$ cat config.mk
export PLATFORM = asap7
export DESIGN_NAME = vga_timing_gen
export DESIGN_NICKNAME = d
export VERILOG_FILES = /design/src/rtl/vga_timing_gen.sv
export SDC_FILE = /design/constraint.sdc
export NUM_CORES = 1
export LEC_CHECK = 0
export ABC_AREA = 1
export BUFFER_PORTS_ARGS = -buffer_cell BUFx4_ASAP7_75t_R
export CORE_MARGIN = 1
export CORE_UTILIZATION = 25
export CORNER = TC
export CTS_BUF_LIST = BUFx2_ASAP7_75t_R BUFx4_ASAP7_75t_R BUFx8_ASAP7_75t_R
export DETAILED_ROUTE_END_ITERATION = 16
export GPL_TIMING_DRIVEN = 0
export HOLD_SLACK_MARGIN = 10.0
export PLACE_DENSITY = 0.43
export SLEW_MARGIN = 10
export SYNTH_ARGS = -nofsm -noshare
export SYNTH_HDL_FRONTEND = slang
export SYNTH_SLANG_ARGS = --single-unit
$ cat constraint.sdc
# times in ps, capacitances in fF
create_clock -name clk -period 680 [get_ports clk]
set_input_delay 136 -clock clk [delete_from_list [all_inputs] [get_ports clk]]
set_output_delay 136 -clock clk [all_outputs]
set_load 2 [all_outputs]
$ cat src/rtl/vga_timing_gen.sv
// -----------------------------------------------------------------------------
// vga_timing_gen
//
// Raster timing source for the pixel colour stage. Free-running horizontal and
// vertical counters produce the current pixel position, the visible-area flag
// and both sync pulses. A per-frame tick and a wrapping frame counter are also
// provided for animation. All outputs are registered and describe the same
// pixel in every cycle.
//
// Ports
//   clk          in   1   pixel-domain clock
//   rst_n        in   1   synchronous active-low reset (overrides ce)
//   ce           in   1   pixel clock enable; counters advance only when 1
//   hpos         out  10  current column, 0..H_TOTAL-1
//   vpos         out  10  current line, 0..V_TOTAL-1
//   visible      out  1   1 when hpos < H_ACTIVE and vpos < V_ACTIVE
//   hsync        out  1   horizontal sync, SYNC_POL when asserted
//   vsync        out  1   vertical sync, SYNC_POL when asserted
//   frame_tick   out  1   one-clk pulse in the cycle (hpos,vpos) becomes (0,0)
//   frame_count  out  10  frames completed since reset, wraps modulo 1024
// -----------------------------------------------------------------------------
module vga_timing_gen #(
    parameter int unsigned H_ACTIVE = 640,
    parameter int unsigned H_FP     = 16,
    parameter int unsigned H_SYNC   = 96,
    parameter int unsigned H_BP     = 48,
    parameter int unsigned V_ACTIVE = 480,
    parameter int unsigned V_FP     = 10,
    parameter int unsigned V_SYNC   = 2,
    parameter int unsigned V_BP     = 33,
    parameter bit          SYNC_POL = 1'b0
) (
    input  logic       clk,
    input  logic       rst_n,
    input  logic       ce,
    output logic [9:0] hpos,
    output logic [9:0] vpos,
    output logic       visible,
    output logic       hsync,
    output logic       vsync,
    output logic       frame_tick,
    output logic [9:0] frame_count
);

    localparam int unsigned H_TOTAL = H_ACTIVE + H_FP + H_SYNC + H_BP;
    localparam int unsigned V_TOTAL = V_ACTIVE + V_FP + V_SYNC + V_BP;

    // Geometry constants pre-sized to the counter width so every compare
    // below is a plain 10-bit operation.
    localparam logic [9:0] H_LAST       = 10'(H_TOTAL - 1);
    localparam logic [9:0] V_LAST       = 10'(V_TOTAL - 1);
    localparam logic [9:0] H_ACT        = 10'(H_ACTIVE);
    localparam logic [9:0] V_ACT        = 10'(V_ACTIVE);
    localparam logic [9:0] H_SYNC_FIRST = 10'(H_ACTIVE + H_FP);
    localparam logic [9:0] H_SYNC_LAST  = 10'(H_ACTIVE + H_FP + H_SYNC - 1);
    localparam logic [9:0] V_SYNC_FIRST = 10'(V_ACTIVE + V_FP);
    localparam logic [9:0] V_SYNC_LAST  = 10'(V_ACTIVE + V_FP + V_SYNC - 1);

    // Inclusive window test on a counter value.
    function automatic logic in_window(
        input logic [9:0] pos,
        input logic [9:0] first,
        input logic [9:0] last
    );
        return (pos >= first) && (pos <= last);
    endfunction

    // Map "sync asserted" to the physical pin level.
    function automatic logic sync_level(input logic asserted);
        return asserted ? SYNC_POL : ~SYNC_POL;
    endfunction

    logic [9:0] hcnt_q, hcnt_d;
    logic [9:0] vcnt_q, vcnt_d;
    logic [9:0] fcnt_q, fcnt_d;
    logic       visible_q, visible_d;
    logic       hsync_q, hsync_d;
    logic       vsync_q, vsync_d;
    logic       tick_q, tick_d;

    logic       h_last;
    logic       v_last;
    logic       line_wrap;
    logic       frame_wrap;

    assign h_last     = (hcnt_q == H_LAST);
    assign v_last     = (vcnt_q == V_LAST);
    assign line_wrap  = ce && h_last;
    assign frame_wrap = line_wrap && v_last;

    // Counter next-state. With ce=0 every _d equals its _q, so the decoded
    // flags below also hold without a separate enable path.
    always_comb begin
        hcnt_d = hcnt_q;
        vcnt_d = vcnt_q;
        fcnt_d = fcnt_q;

        if (ce) begin
            hcnt_d = h_last ? 10'd0 : hcnt_q + 10'd1;
        end

        if (line_wrap) begin
            vcnt_d = v_last ? 10'd0 : vcnt_q + 10'd1;
        end

        // Natural 10-bit wrap gives 1023 -> 0 without saturation.
        if (frame_wrap) begin
            fcnt_d = fcnt_q + 10'd1;
        end
    end

    // Flags are decoded from the next counter values and registered together
    // with the counters, so hpos/vpos and the flags are never skewed and the
    // outputs come straight from flops (no decode glitches).
    always_comb begin
        visible_d = (hcnt_d < H_ACT) && (vcnt_d < V_ACT);
        hsync_d   = sync_level(in_window(hcnt_d, H_SYNC_FIRST, H_SYNC_LAST));
        // vcnt only changes on the line wrap, so vsync spans whole lines.
        vsync_d   = sync_level(in_window(vcnt_d, V_SYNC_FIRST, V_SYNC_LAST));
        tick_d    = frame_wrap;
    end

    always_ff @(posedge clk) begin
        if (!rst_n) begin
            hcnt_q    <= 10'd0;
            vcnt_q    <= 10'd0;
            fcnt_q    <= 10'd0;
            visible_q <= 1'b1;
            hsync_q   <= ~SYNC_POL;
            vsync_q   <= ~SYNC_POL;
            tick_q    <= 1'b0;
        end else begin
            hcnt_q    <= hcnt_d;
            vcnt_q    <= vcnt_d;
            fcnt_q    <= fcnt_d;
            visible_q <= visible_d;
            hsync_q   <= hsync_d;
            vsync_q   <= vsync_d;
            tick_q    <= tick_d;
        end
    end

    assign hpos        = hcnt_q;
    assign vpos        = vcnt_q;
    assign visible     = visible_q;
    assign hsync       = hsync_q;
    assign vsync       = vsync_q;
    assign frame_tick  = tick_q;
    assign frame_count = fcnt_q;

endmodule
-- After elaboration in Yosys (flattened, before gate mapping)
Index checks and enable logic that the tools add are counted.
- register bits after elaboration: 34
- input bits: 3
- logic and storage cells: 29
- add/subtract/negate cells: 3
- $lt $le $gt $ge: 6
- equal/unequal tests: 2
- multiplexer cells: 6
- reduce and logical (&&, ||, !) cells: 5
- operators with widths (cell ; number):
    10-bit 2-to-1 mux ; 4
    10-bit by 1-bit adder with 10-bit output, second input constant ; 3
    10-bit equality test, second input constant ; 2
    10-bit greater-or-equal comparator, second input constant ; 1
    10-bit by 9-bit greater-or-equal comparator with 1-bit output, second input constant ; 1
    10-bit less-or-equal comparator, second input constant ; 1
    10-bit by 9-bit less-or-equal comparator with 1-bit output, second input constant ; 1
    10-bit less-than comparator, second input constant ; 1
    10-bit by 9-bit less-than comparator with 1-bit output, second input constant ; 1
    1-bit logical AND ; 5
    1-bit 2-to-1 mux ; 2

-- Longest topological paths before layout
Gate-level depths: netlist (run 1).
- depth after elaboration: 6
- mapped depth: 11

-- Least setup slack after synthesis (run 1)
Ideal clock, no wire load.
- path kind: input port to flip-flop
- start point: input port ce
- end point: register fcnt_q[4] (netlist: frame_count[4])
- setup time: 18.5 ps
- arrival: 321.2 ps
- data required time: 661.5 ps
- path slack: 340.3 ps
- cell stages on the path: 7
- buffers on the path: 0
- cells stage by stage: NAND3x2 > NOR2x2 > NAND2x2 > NOR2x1 > AND3x1 > AOI21x1 > OA21x2
- cells in the longest elaborated chain, start to end: 2
- ends and longest elaborated chain (what ; line ; source):
    start: declaration ; 35 ; input logic ce,
    1-bit logical AND ; 88 ; assign line_wrap = ce && h_last;
    1-bit logical AND ; 89 ; assign frame_wrap = line_wrap && v_last;
    end signal: assignment ; 135 ; fcnt_q <= fcnt_d;
    end: declaration ; 75 ; logic [9:0] fcnt_q, fcnt_d;
Every way passes these cells.
A chain may end at the register's enable or synchronous reset.

-- Final worst setup path (run 1)
Same ends and word-level chain as after synthesis.

==> impl_metrics.json, run 1 <==
{
  "antenna-diode-count": 0,
  "cts_buffer_depth": 2,
  "final_common_cell": "INVx1",
  "synth_fa_ha_area_share_pct": 0,
  "coreArea_um2": 113.7,
  "critPathKind": "primary input to register",
  "status": "finished clean",
  "power_frac_comb_pct": 3.6,
  "synth_compound_area_share_pct": 14.00,
  "cp_max_fo": 10,
  "end_kind": "register",
  "leakagePower_nw": 36.33,
  "required_ps": 724,
  "cts_setup_buffers": 0,
  "dp_hpwl_um": 456.3,
  "drv_cap": 0,
  "ctsResizeCount": 0,
  "ys_types": 26,
  "synth_xor_area_share_pct": 4.337,
  "syn-num-nets": 252,
  "worst-r2r-setup-slack_ps": 352,
  "syn_inst": 249,
  "dr.pass1.iters": 3,
  "setup_tns_ps": 0,
  "dieArea_um2": 165.8,
  "ys_warn_count": 1,
  "synth_comb_area_leader": "simple AND/OR/NAND/NOR gates",
  "io_pins": 37,
  "clkPwrFrac_pct": 38.9,
  "fp-row-count": 39,
  "min_path_type": "register to register",
  "synthesis.area_um2": 29.58,
  "fin_cells": 370,
  "final_cell_mix": "INVx1, BUFx4, NOR2x1",
  "hold_depth": 1,
  "synth.top_cell.area_share_pct": 33.51,
  "grt_first_pass_wirelength_um": 929,
  "r2r_end": "frame_count[4]",
  "place.gp.congestion": 0.5074,
  "min_to": "frame_count[3]",
  "pwr_density_cell_nw_per_um2": 2857,
  "ctsHoldBuffers": 0,
  "viasPerCell": 5.297,
  "slew-limit-headroom_pct": 79.16,
  "timing.fmax_mhz": 2930,
  "netSwitchingPower_mw": 0.02302,
  "wire_per_inst_um": 1.532,
  "reg2regPathDepth": 8,
  "synth_seq_cells": 34,
  "netSwitchingFraction_pct": 22.23,
  "synth_area_leaders": "DFFHQNx1, NOR2x1, INVx1",
  "post-place-cells": 362,
  "grt_max_degree": 11,
  "grt_pass1_vias": 2025,
  "slew_violations": 0,
  "grt-ovfl-total": 0,
  "cts_tree": "built",
  "areaGrowthSynthToFinish_pct": 22.52,
  "chipHeight_um": 12.88,
  "min_period_over_period_pct": 50.19,
  "cts.sinks": 34,
  "ant_nets": 0,
  "power.total_mw": 0.1035,
  "cts_root_buffer": "BUFx4",
  "path_clk_slew_ps": 21,
  "cts_buffers": 5,
  "cp.arrival_ps": 385,
  "fin_skew_ps": 3.097,
  "rsz0062_at_grt": "no",
  "drc_errors": 0,
  "finalSetupViolations": 0,
  "synth_top_cell_by_area": "DFFHQNx1",
  "period_needed_ps": 341.3,
  "final_layout_size_suffix_gt1_share_pct": 31.51,
  "wl_m4_um": 27,
  "avgSynthCellArea_um2": 0.1188,
  "final_util_pct": 31.87,
  "cts_max_level": 2,
  "m2_length_um": 262,
  "hold_start": "frame_count[3]",
  "peakVddDrop_mv": 0.7870,
  "crit_path_start_kind": "primary input",
  "drt_iter0_markers": 28,
  "tightestPinTransition_ps": 66.70,
  "hold_violations": 0,
  "yosysSeqAreaShare_pct": 33.51,
  "seqPwrFrac_pct": 57.5,
  "synth-simple-area-share_pct": 38.89,
  "nets": 294,
  "dr_total_vias": 1960,
  "wl_m3_um": 264,
  "die_x_um": 12.88,
  "worstSkewPairLatency_ps": 55,
  "wl_um": 567,
  "grtUsageTotal_pct": 4.474,
  "start_util_pct": 26.01,
  "worst_hold_slack_ps": 63.72,
  "p_int_mw": 0.08049,
  "io_buffers": 35,
  "critical_path.reg2reg.startpoint": "hpos[0]"
}
==> registers in the layout, indices dropped and copies added, names as in the netlist <==
name	flops
frame_tick	1
vsync	1
visible	1
frame_count	10
hpos	10
vpos	10
hsync	1
==> synth_stat cells (all sizes together) <==
cell    count
INV        51
NOR2       41
DFFHQN     34
NAND2      20
AND2       16
AND3       13
OAI21      12
AO21        9
NAND3       9
AOI21       8
XOR2        8
OA21        6
BUF         5
OR3         5
NOR3        4
AND4        2
OA211       2
OR4         2
AOI211      1
OR2         1
==> worst max path at each step <==
stage / cells after the start / slack (ps) / endpoint / start
floorplan: 7 / 340 / frame_count[4] / ce
global placement: 8 / 279 / frame_count[4] / ce
detailed placement: 8 / 277 / frame_count[4] / ce
CTS: 8 / 341 / frame_count[4] / ce
global route: 8 / 330 / frame_count[4] / ce
finish: 8 / 339 / frame_count[4] / ce
==> final cells by class <==
type / count / area, µm²
Clock buffer: 7 / 0.7582
Fill cell: 577 / 77.48
Inverter: 51 / 2.304
Buffer: 5 / 0.4374
Multi-Input combinational cell: 159 / 16.93
Sequential cell: 34 / 9.914
Clock inverter: 1 / 0.05832
Timing Repair Buffer: 35 / 3.572
Tap cell: 78 / 2.274
==> critical path: stages <==
cell and delay, ps:
BUFx4 26, NAND3x2 36, NOR2x2 44, NAND2x2 40, NOR2x1 27, AND3x1 29, AOI21x1 14, OA21x2 24
==> per-stage QoR <==
step / setup WS (ps) / instance area [µm²]
global route: 330.3 / 36.25
global placement: 278.8 / 35.43
finish: 338.7 / 36.25
CTS: 340.7 / 36.25
detailed placement: 277.3 / 35.43
floorplan: 340.3 / 29.58
==> logic make-up (layout without fill, tap and decap cells) <==
kind of cell           count (synthesis)  count (layout)
buffers and inverters                 56              99
flip-flops                            34              34
AND/OR/NAND/NOR                      113             113
XOR/XNOR                               8               8
AO/OA/AOI/OAI                         38              38
==> routing by layer <==
layer	part of all wire (%)	GRT usage, %	vias up
M3	47	8.717	60
M7	0	0	-
M6	0	0	0
M1	-	-	852
M2	46	10.19	1025
M5	2.3	1.297	0
M4	4.8	1.595	23
==> power by group through the flow <==
| stage | Clock [mW] | Sequential, mW | Combinational (mW) |
|---|---|---|---|
| floorplan | 0 | 0.0620 | 0.00258 |
| global placement | 0 | 0.0620 | 0.00383 |
| detailed placement | 0 | 0.0620 | 0.00385 |
| CTS | 0.0417 | 0.0595 | 0.00388 |
| global route | 0.0434 | 0.0595 | 0.00406 |
| finish | 0.0403 | 0.0596 | 0.00373 |
(Power assumes the default switching activity.)
==> inputs of run 2 (changes only) <==
--- a/config.mk
+++ b/config.mk
@@ -5,7 +5,7 @@
 export SDC_FILE = /design/constraint.sdc
 export NUM_CORES = 1
 export LEC_CHECK = 0
-export ABC_AREA = 1
+export ABC_AREA = 0
 export BUFFER_PORTS_ARGS = -buffer_cell BUFx4_ASAP7_75t_R
 export CORE_MARGIN = 1
 export CORE_UTILIZATION = 25
@@ -14,7 +14,7 @@
 export DETAILED_ROUTE_END_ITERATION = 16
 export GPL_TIMING_DRIVEN = 0
 export HOLD_SLACK_MARGIN = 10.0
-export PLACE_DENSITY = 0.43
+export PLACE_DENSITY = 0.44
 export SLEW_MARGIN = 10
 export SYNTH_ARGS = -nofsm -noshare
 export SYNTH_HDL_FRONTEND = slang
==> constraint.sdc (replaced) <==
# times in ps, capacitances in fF
create_clock -name clk -period 309 [get_ports clk]
set_input_delay 61.8 -clock clk [delete_from_list [all_inputs] [get_ports clk]]
set_output_delay 61.8 -clock clk [all_outputs]
set_load 2 [all_outputs]
==> run 2 against run 1 <==
Sequential power up 120%. The run now ends with negative setup slack unresolved. Highest routed layer unchanged. Flip-flop and latch count stayed put. Critical path depth shrank 1. Via count increased by 3.6%.
==> impl_metrics.json, run 2 <==
{
  "peakVddDrop_mv": 1.696,
  "areaGrowthSynthToFinish_pct": 31.56,
  "nets": 283,
  "grtUsageTotal_pct": 4.789,
  "drv_cap": 0,
  "ys_types": 24,
  "die_x_um": 12.30,
  "place.gp.congestion": 0.5263,
  "crit_buf_inv": 1,
  "critical_path.cell_chain": "INVx2, OR5x1, OR4x2, OR5x1, OR4x1, NAND2x1, OA211x2",
  "netSwitchingFraction_pct": 24.07,
  "cts_tree": "built",
  "ys_warn_count": 1,
  "start_util_pct": 25.87,
  "dp_hpwl_um": 420.5,
  "grt_pass1_vias": 1907,
  "power.total_mw": 0.2091,
  "fin_cells": 355,
  "period_needed_ps": 343.5,
  "yosysMostFrequentCell": "INVx1",
  "worstSkewPairLatency_ps": 53,
  "syn_inst": 221,
  "dr_total_vias": 2030,
  "power_frac_comb_pct": 4.5,
  "slowest_delay_ps": 74,
  "setup_ws_ps": -34.54,
  "synthFlopType": "DFFHQNx1",
  "violations": "negative setup slack",
  "wl_um": 580,
  "leakagePower_nw": 40.20,
  "io_buffers": 36,
  "min_period_over_period_pct": 111.2,
  "pwr_density_cell_nw_per_um2": 5994,
  "avgSynthCellArea_um2": 0.1200,
  "dieArea_um2": 151.3,
  "final_common_cell": "BUFx4",
  "required_ps": 350,
  "fin_skew_ps": 4.697,
  "grt_first_pass_wirelength_um": 917,
  "path_clk_slew_ps": 34,
  "grt_max_degree": 11,
  "coreArea_um2": 102.5,
  "drt_iter0_markers": 49,
  "chipHeight_um": 12.30,
  "timing.fmax_mhz": 2911,
  "io_pins": 37,
  "status": "finished with violations",
  "final_cell_mix": "BUFx4, INVx1, DFFHQNx1",
  "synth.top_cell.area_share_pct": 37.38,
  "synth_seq_cells": 34,
  "cp_max_fo": 5,
  "grt-ovfl-total": 0,
  "worst-r2r-setup-slack_ps": -35,
  "crit_path_start_kind": "register",
  "cts_max_level": 2,
  "end_kind": "register",
  "slew_violations": 0,
  "fillers": 539,
  "cts.sinks": 34,
  "syn-num-nets": 224,
  "min_path_type": "primary input to register",
  "clkPwrFrac_pct": 33.0,
  "dr.pass1.iters": 4,
  "slew-limit-headroom_pct": 81.20,
  "hold_violations": 0,
  "cts_buffer_depth": 2,
  "synth_top_cell_by_area": "DFFHQNx1",
  "rsz0062_at_grt": "yes",
  "yosysSeqAreaShare_pct": 37.38,
  "viasPerCell": 5.718,
  "cts_root_buffer": "BUFx2",
  "finalSetupViolations": 14,
  "antenna-diode-count": 0,
  "path_common_cell": "OR5x1",
  "critPathKind": "register to register",
  "ant_nets": 0,
  "p_int_mw": 0.1588,
  "cp.arrival_ps": 384,
  "tightestPinTransition_ps": 60.16,
  "synthArstFlopShare_pct": 0,
  "cp_top_family": "simple AND/OR/NAND/NOR gates",
  "netlist_top_cells_count": "INVx1, DFFHQNx1, AND3x1",
  "fp-row-count": 37,
  "drc_errors": 0,
  "wire_per_inst_um": 1.634,
  "seqPwrFrac_pct": 62.4,
  "crit_path_top_delay_cell": "DFFHQNx1",
  "final_layout_size_suffix_gt1_share_pct": 41.28,
  "synthesis.area_um2": 26.52,
  "synth_area_leaders": "DFFHQNx1, XNOR2x2, AND3x1",
  "post-place-cells": 331,
  "cts_buffers": 5,
  "netSwitchingPower_mw": 0.05034
}
-- run 2: cell type report --
type / count / area, µm² / share of cell area (%)
inverter: 36 / 1.618 / 4.639
sequential: 34 / 9.914 / 28.42
clock inverter: 1 / 0.07290 / 0.2089
buffer: 8 / 0.7582 / 2.173
tap: 74 / 2.158 / 6.185
timing repair buffer: 54 / 5.424 / 15.55
multi-input combinational: 141 / 14.43 / 41.37
clock buffer: 7 / 0.5103 / 1.463
-- run 2: power groups by stage --
stage | Combinational (mW) | Sequential [mW] | Clock (mW)
global route | 0.0102 | 0.131 | 0.0750
finish | 0.00946 | 0.131 | 0.0691
global placement | 0.00877 | 0.137 | 0
detailed placement | 0.00876 | 0.137 | 0
CTS | 0.00970 | 0.131 | 0.0718
floorplan | 0.00522 | 0.137 | 0
-- run 2: path summary, 6_finish.rpt --
path | start | end | cells after the start
worst max register to register | vpos[8] | frame_count[7] | 7
worst min register to register | frame_count[8] | frame_count[8] | 2
worst min-delay path | ce | hpos[1] | 3
worst max-delay path | vpos[8] | frame_count[7] | 7
-- run 2: metrics by stage --
step                      area, µm²  setup TNS (ps)  hold WS (ps)  util [%]  worst slack [ps]
after global routing          34.89          -422.0         35.86     34.04            -44.57
final                         34.89          -260.6         39.02     34.04            -34.54
after global placement        32.37          -667.1         68.79     31.58            -101.2
after CTS                     34.23          -413.3         36.44     33.40            -51.44
after detailed placement      32.37          -674.6         69.51     31.58            -101.6
after floorplan               26.54          -258.0         65.70         -            -68.03
-- run 2: logic make-up (layout without fill, tap and decap cells) --
kind of cell | Yosys count | count (layout) | share of synthesized area [%]
DFF | 34 | 34 | 37.38
buffers and inverters | 46 | 106 | 9.346
and+or+nand+nor | 107 | 107 | 37.49
xor gates and xnor gates | 13 | 13 | 7.916
AOI/OAI and AO/OA | 21 | 21 | 7.861
-- run 2: timing repair --
| item | 4_1_cts | 5_1_grt |
|---|---|---|
| setup buffers | 11 | 7 |
| pin swaps | 7 | 6 |
| endpoints found under the setup margin | 14 | 17 |
| resized for setup | 8 | 7 |
| hold buffers | 0 | 0 |
-- run 2: per-layer routing --
metal	wire length (µm)	vias up	share of wire, %	global-route usage (%)
M5	14	0	2.4	1.292
M4	42	23	7.2	1.994
M6	0	0	0	0
M3	264	88	46	8.906
M7	0	-	0	0
M1	-	852	-	-
M2	257	1067	44	11.24
-- run 2: worst register-to-register path: stages, from the launching register on --
cell	delay, ps
DFFHQNx1	74
INVx2	20
OR5x1	48
OR4x2	48
OR5x1	59
OR4x1	44
NAND2x1	11
OA211x2	28
==> inputs of run 3 (changes only) <==
--- a/config.mk
+++ b/config.mk
@@ -6,6 +6,7 @@
 export NUM_CORES = 1
 export LEC_CHECK = 0
 export ABC_AREA = 0
+export ABC_CLOCK_PERIOD_IN_PS = 360
 export BUFFER_PORTS_ARGS = -buffer_cell BUFx4_ASAP7_75t_R
 export CORE_MARGIN = 1
 export CORE_UTILIZATION = 25
@@ -14,7 +15,7 @@
 export DETAILED_ROUTE_END_ITERATION = 16
 export GPL_TIMING_DRIVEN = 0
 export HOLD_SLACK_MARGIN = 10.0
-export PLACE_DENSITY = 0.44
+export PLACE_DENSITY = 0.43
 export SLEW_MARGIN = 10
 export SYNTH_ARGS = -nofsm -noshare
 export SYNTH_HDL_FRONTEND = slang
==> constraint.sdc (replaced) <==
# times in ps, capacitances in fF
create_clock -name clk -period 360 [get_ports clk]
set_input_delay 72 -clock clk [delete_from_list [all_inputs] [get_ports clk]]
set_output_delay 72 -clock clk [all_outputs]
set_load 2 [all_outputs]
==> run 3 against run 2 <==
The flow now finishes without violations. Clock skew shrank 0.16 ps. Critical path depth grew 2. Sequential share of layout area is essentially flat. First-iteration DRC count grew 2.0%. Largest cell class unchanged. Critical path type unchanged. Highest routed layer unchanged. Core utilization shrank 0.057 points. Die area is the same. Clock-buffer cell count is the same. Worst setup slack gained 40 ps. Critical endpoint unchanged. Via count grew 0.49%.
==> impl_metrics.json, run 3 (same netlist as run 2, synthesis figures left out) <==
{
  "status": "finished clean",
  "crit_path_start_kind": "register",
  "cp.arrival_ps": 395,
  "cp_max_fo": 8,
  "netSwitchingPower_mw": 0.04369,
  "fin_skew_ps": 4.539,
  "slew_violations": 0,
  "ctsHoldBuffers": 0,
  "fillers": 532,
  "min_path_type": "primary input to register",
  "cp-startpoint": "hpos[7]",
  "netSwitchingFraction_pct": 24.23,
  "areaGrowthSynthToFinish_pct": 31.34,
  "grtUsageTotal_pct": 4.819,
  "critPathKind": "register to register",
  "pwr_density_cell_nw_per_um2": 5176,
  "final_cell_mix": "BUFx4, INVx1, DFFHQNx1",
  "io_buffers": 36,
  "peakVddDrop_mv": 1.490,
  "worst_hold_slack_ps": 47.87,
  "fp-row-count": 37,
  "cts_buffers": 5,
  "grtUsagem4_pct": 1.914,
  "clkPwrFrac_pct": 33.1,
  "r2r_end": "frame_count[7]",
  "dp_hpwl_um": 426.2,
  "p_int_mw": 0.1366,
  "power_frac_comb_pct": 4.8,
  "ant_nets": 0,
  "required_ps": 401,
  "grt_max_degree": 11,
  "worst-r2r-setup-slack_ps": 5,
  "grt-ovfl-total": 0,
  "wl_um": 587,
  "antenna-diode-count": 0,
  "fin_cells": 358,
  "worstSkewPairLatency_ps": 52,
  "cts_root_buffer": "BUFx2",
  "die_x_um": 12.30,
  "reg2regPathDepth": 9,
  "cts_tree": "built",
  "dieArea_um2": 151.3,
  "final_layout_size_suffix_gt1_share_pct": 40.49,
  "critical_path.reg2reg.startpoint": "hpos[7]",
  "slew-limit-headroom_pct": 78.19,
  "finalSetupViolations": 0,
  "leakagePower_nw": 40.18,
  "cts.sinks": 34,
  "nets": 286,
  "timing.fmax_mhz": 2819,
  "busiest_layer": "M2",
  "drc_errors": 0,
  "dr.pass1.iters": 4,
  "chipHeight_um": 12.30,
  "place.gp.congestion": 0.5333,
  "drv_cap": 0,
  "min_period_over_period_pct": 98.53,
  "tightestPinTransition_ps": 69.80,
  "path_clk_slew_ps": 34,
  "coreArea_um2": 102.5,
  "grt_pass1_vias": 1927,
  "drt_iter0_markers": 50,
  "cts_max_level": 2,
  "hold_violations": 0,
  "period_needed_ps": 354.7,
  "post-place-cells": 331,
  "start_util_pct": 25.87,
  "grt_first_pass_wirelength_um": 927,
  "wire_per_inst_um": 1.640,
  "cts_buffer_depth": 2,
  "endpoint": "frame_count[7]",
  "seqPwrFrac_pct": 62.1,
  "dr_total_vias": 2040,
  "rsz0062_at_grt": "yes",
  "io_pins": 37,
  "grt_use_m2_pct": 11.14,
  "use_m3_pct": 9.272,
  "final_common_cell": "BUFx4",
  "end_kind": "register",
  "viasPerCell": 5.698
}
[run 3: changes by cell type in the layout (fill, tap and decap cells not counted), sizes merged]
cell and delta:
BUF +3
[run 3: critical path, cell delays in order, from the launching register on]
cell      delay, ps
DFFHQNx1         58
BUFx6f           23
NAND2x2          12
OR4x1            48
OR4x2            49
OR5x1            52
BUFx6f           23
OR4x1            39
NAND2x1          11
OA211x2          28
[run 3: power by group through the flow]
| stage | Clock (mW) | Sequential, mW | Combinational (mW) |
|---|---|---|---|
| after floorplan | 0 | 0.117 | 0.00449 |
| after global placement | 0 | 0.117 | 0.00754 |
| after detailed placement | 0 | 0.117 | 0.00755 |
| after CTS | 0.0614 | 0.112 | 0.00881 |
| after global routing | 0.0644 | 0.112 | 0.00921 |
| final | 0.0597 | 0.112 | 0.00864 |
[run 3: metal layers]
| layer | vias up | routed length, µm |
|---|---|---|
| M5 | 0 | 15 |
| M6 | 0 | 0 |
| M3 | 84 | 270 |
| M2 | 1077 | 261 |
| M1 | 858 | - |
| M4 | 21 | 39 |
| M7 | - | 0 |
[run 3: stage by stage]
step	TNS (ps)	utilization, %	setup slack (ps)	power, mW	cell area (µm²)
after floorplan	-23.47	-	-17.03	0.1218	26.52
after global placement	-208.9	31.56	-60.32	0.1250	32.35
after detailed placement	-203.4	31.56	-59.16	0.1250	32.35
after CTS	0	33.07	0.1490	0.1822	33.90
after global routing	-1.325	33.98	-1.325	0.1856	34.83
final	0	33.98	5.293	0.1803	34.83
[run 3: worst min path at each step]
stage                         startpoint              to  cells past startpoint  slack, ps
final                                 ce         hpos[1]                      3         48
after global routing               rst_n         hpos[7]                      2         47
after CTS                             ce         hpos[1]                      3         46
after detailed placement  frame_count[8]  frame_count[8]                      2         68
after global placement    frame_count[8]  frame_count[8]                      2         68
after floorplan           frame_count[8]  frame_count[8]                      2         66
[run 3: timing repair]
action | CTS | global route
endpoints found under the setup margin | 4 | 3
resized for setup | 3 | 3
pin swaps | 2 | 5
setup buffers | 10 | 10
[run 3: cell type report]
cell class                 instances  area, µm²  share of cell area, %
clock inverter                     1    0.07290                 0.2093
tap                               74      2.158                  6.195
multi-input combinational        141      14.20                  40.77
clock buffer                       7     0.5103                  1.465
sequential                        34      9.914                  28.46
timing repair buffer              56      5.424                  15.57
buffer                             9     0.9477                  2.721
inverter                          36      1.604                  4.604
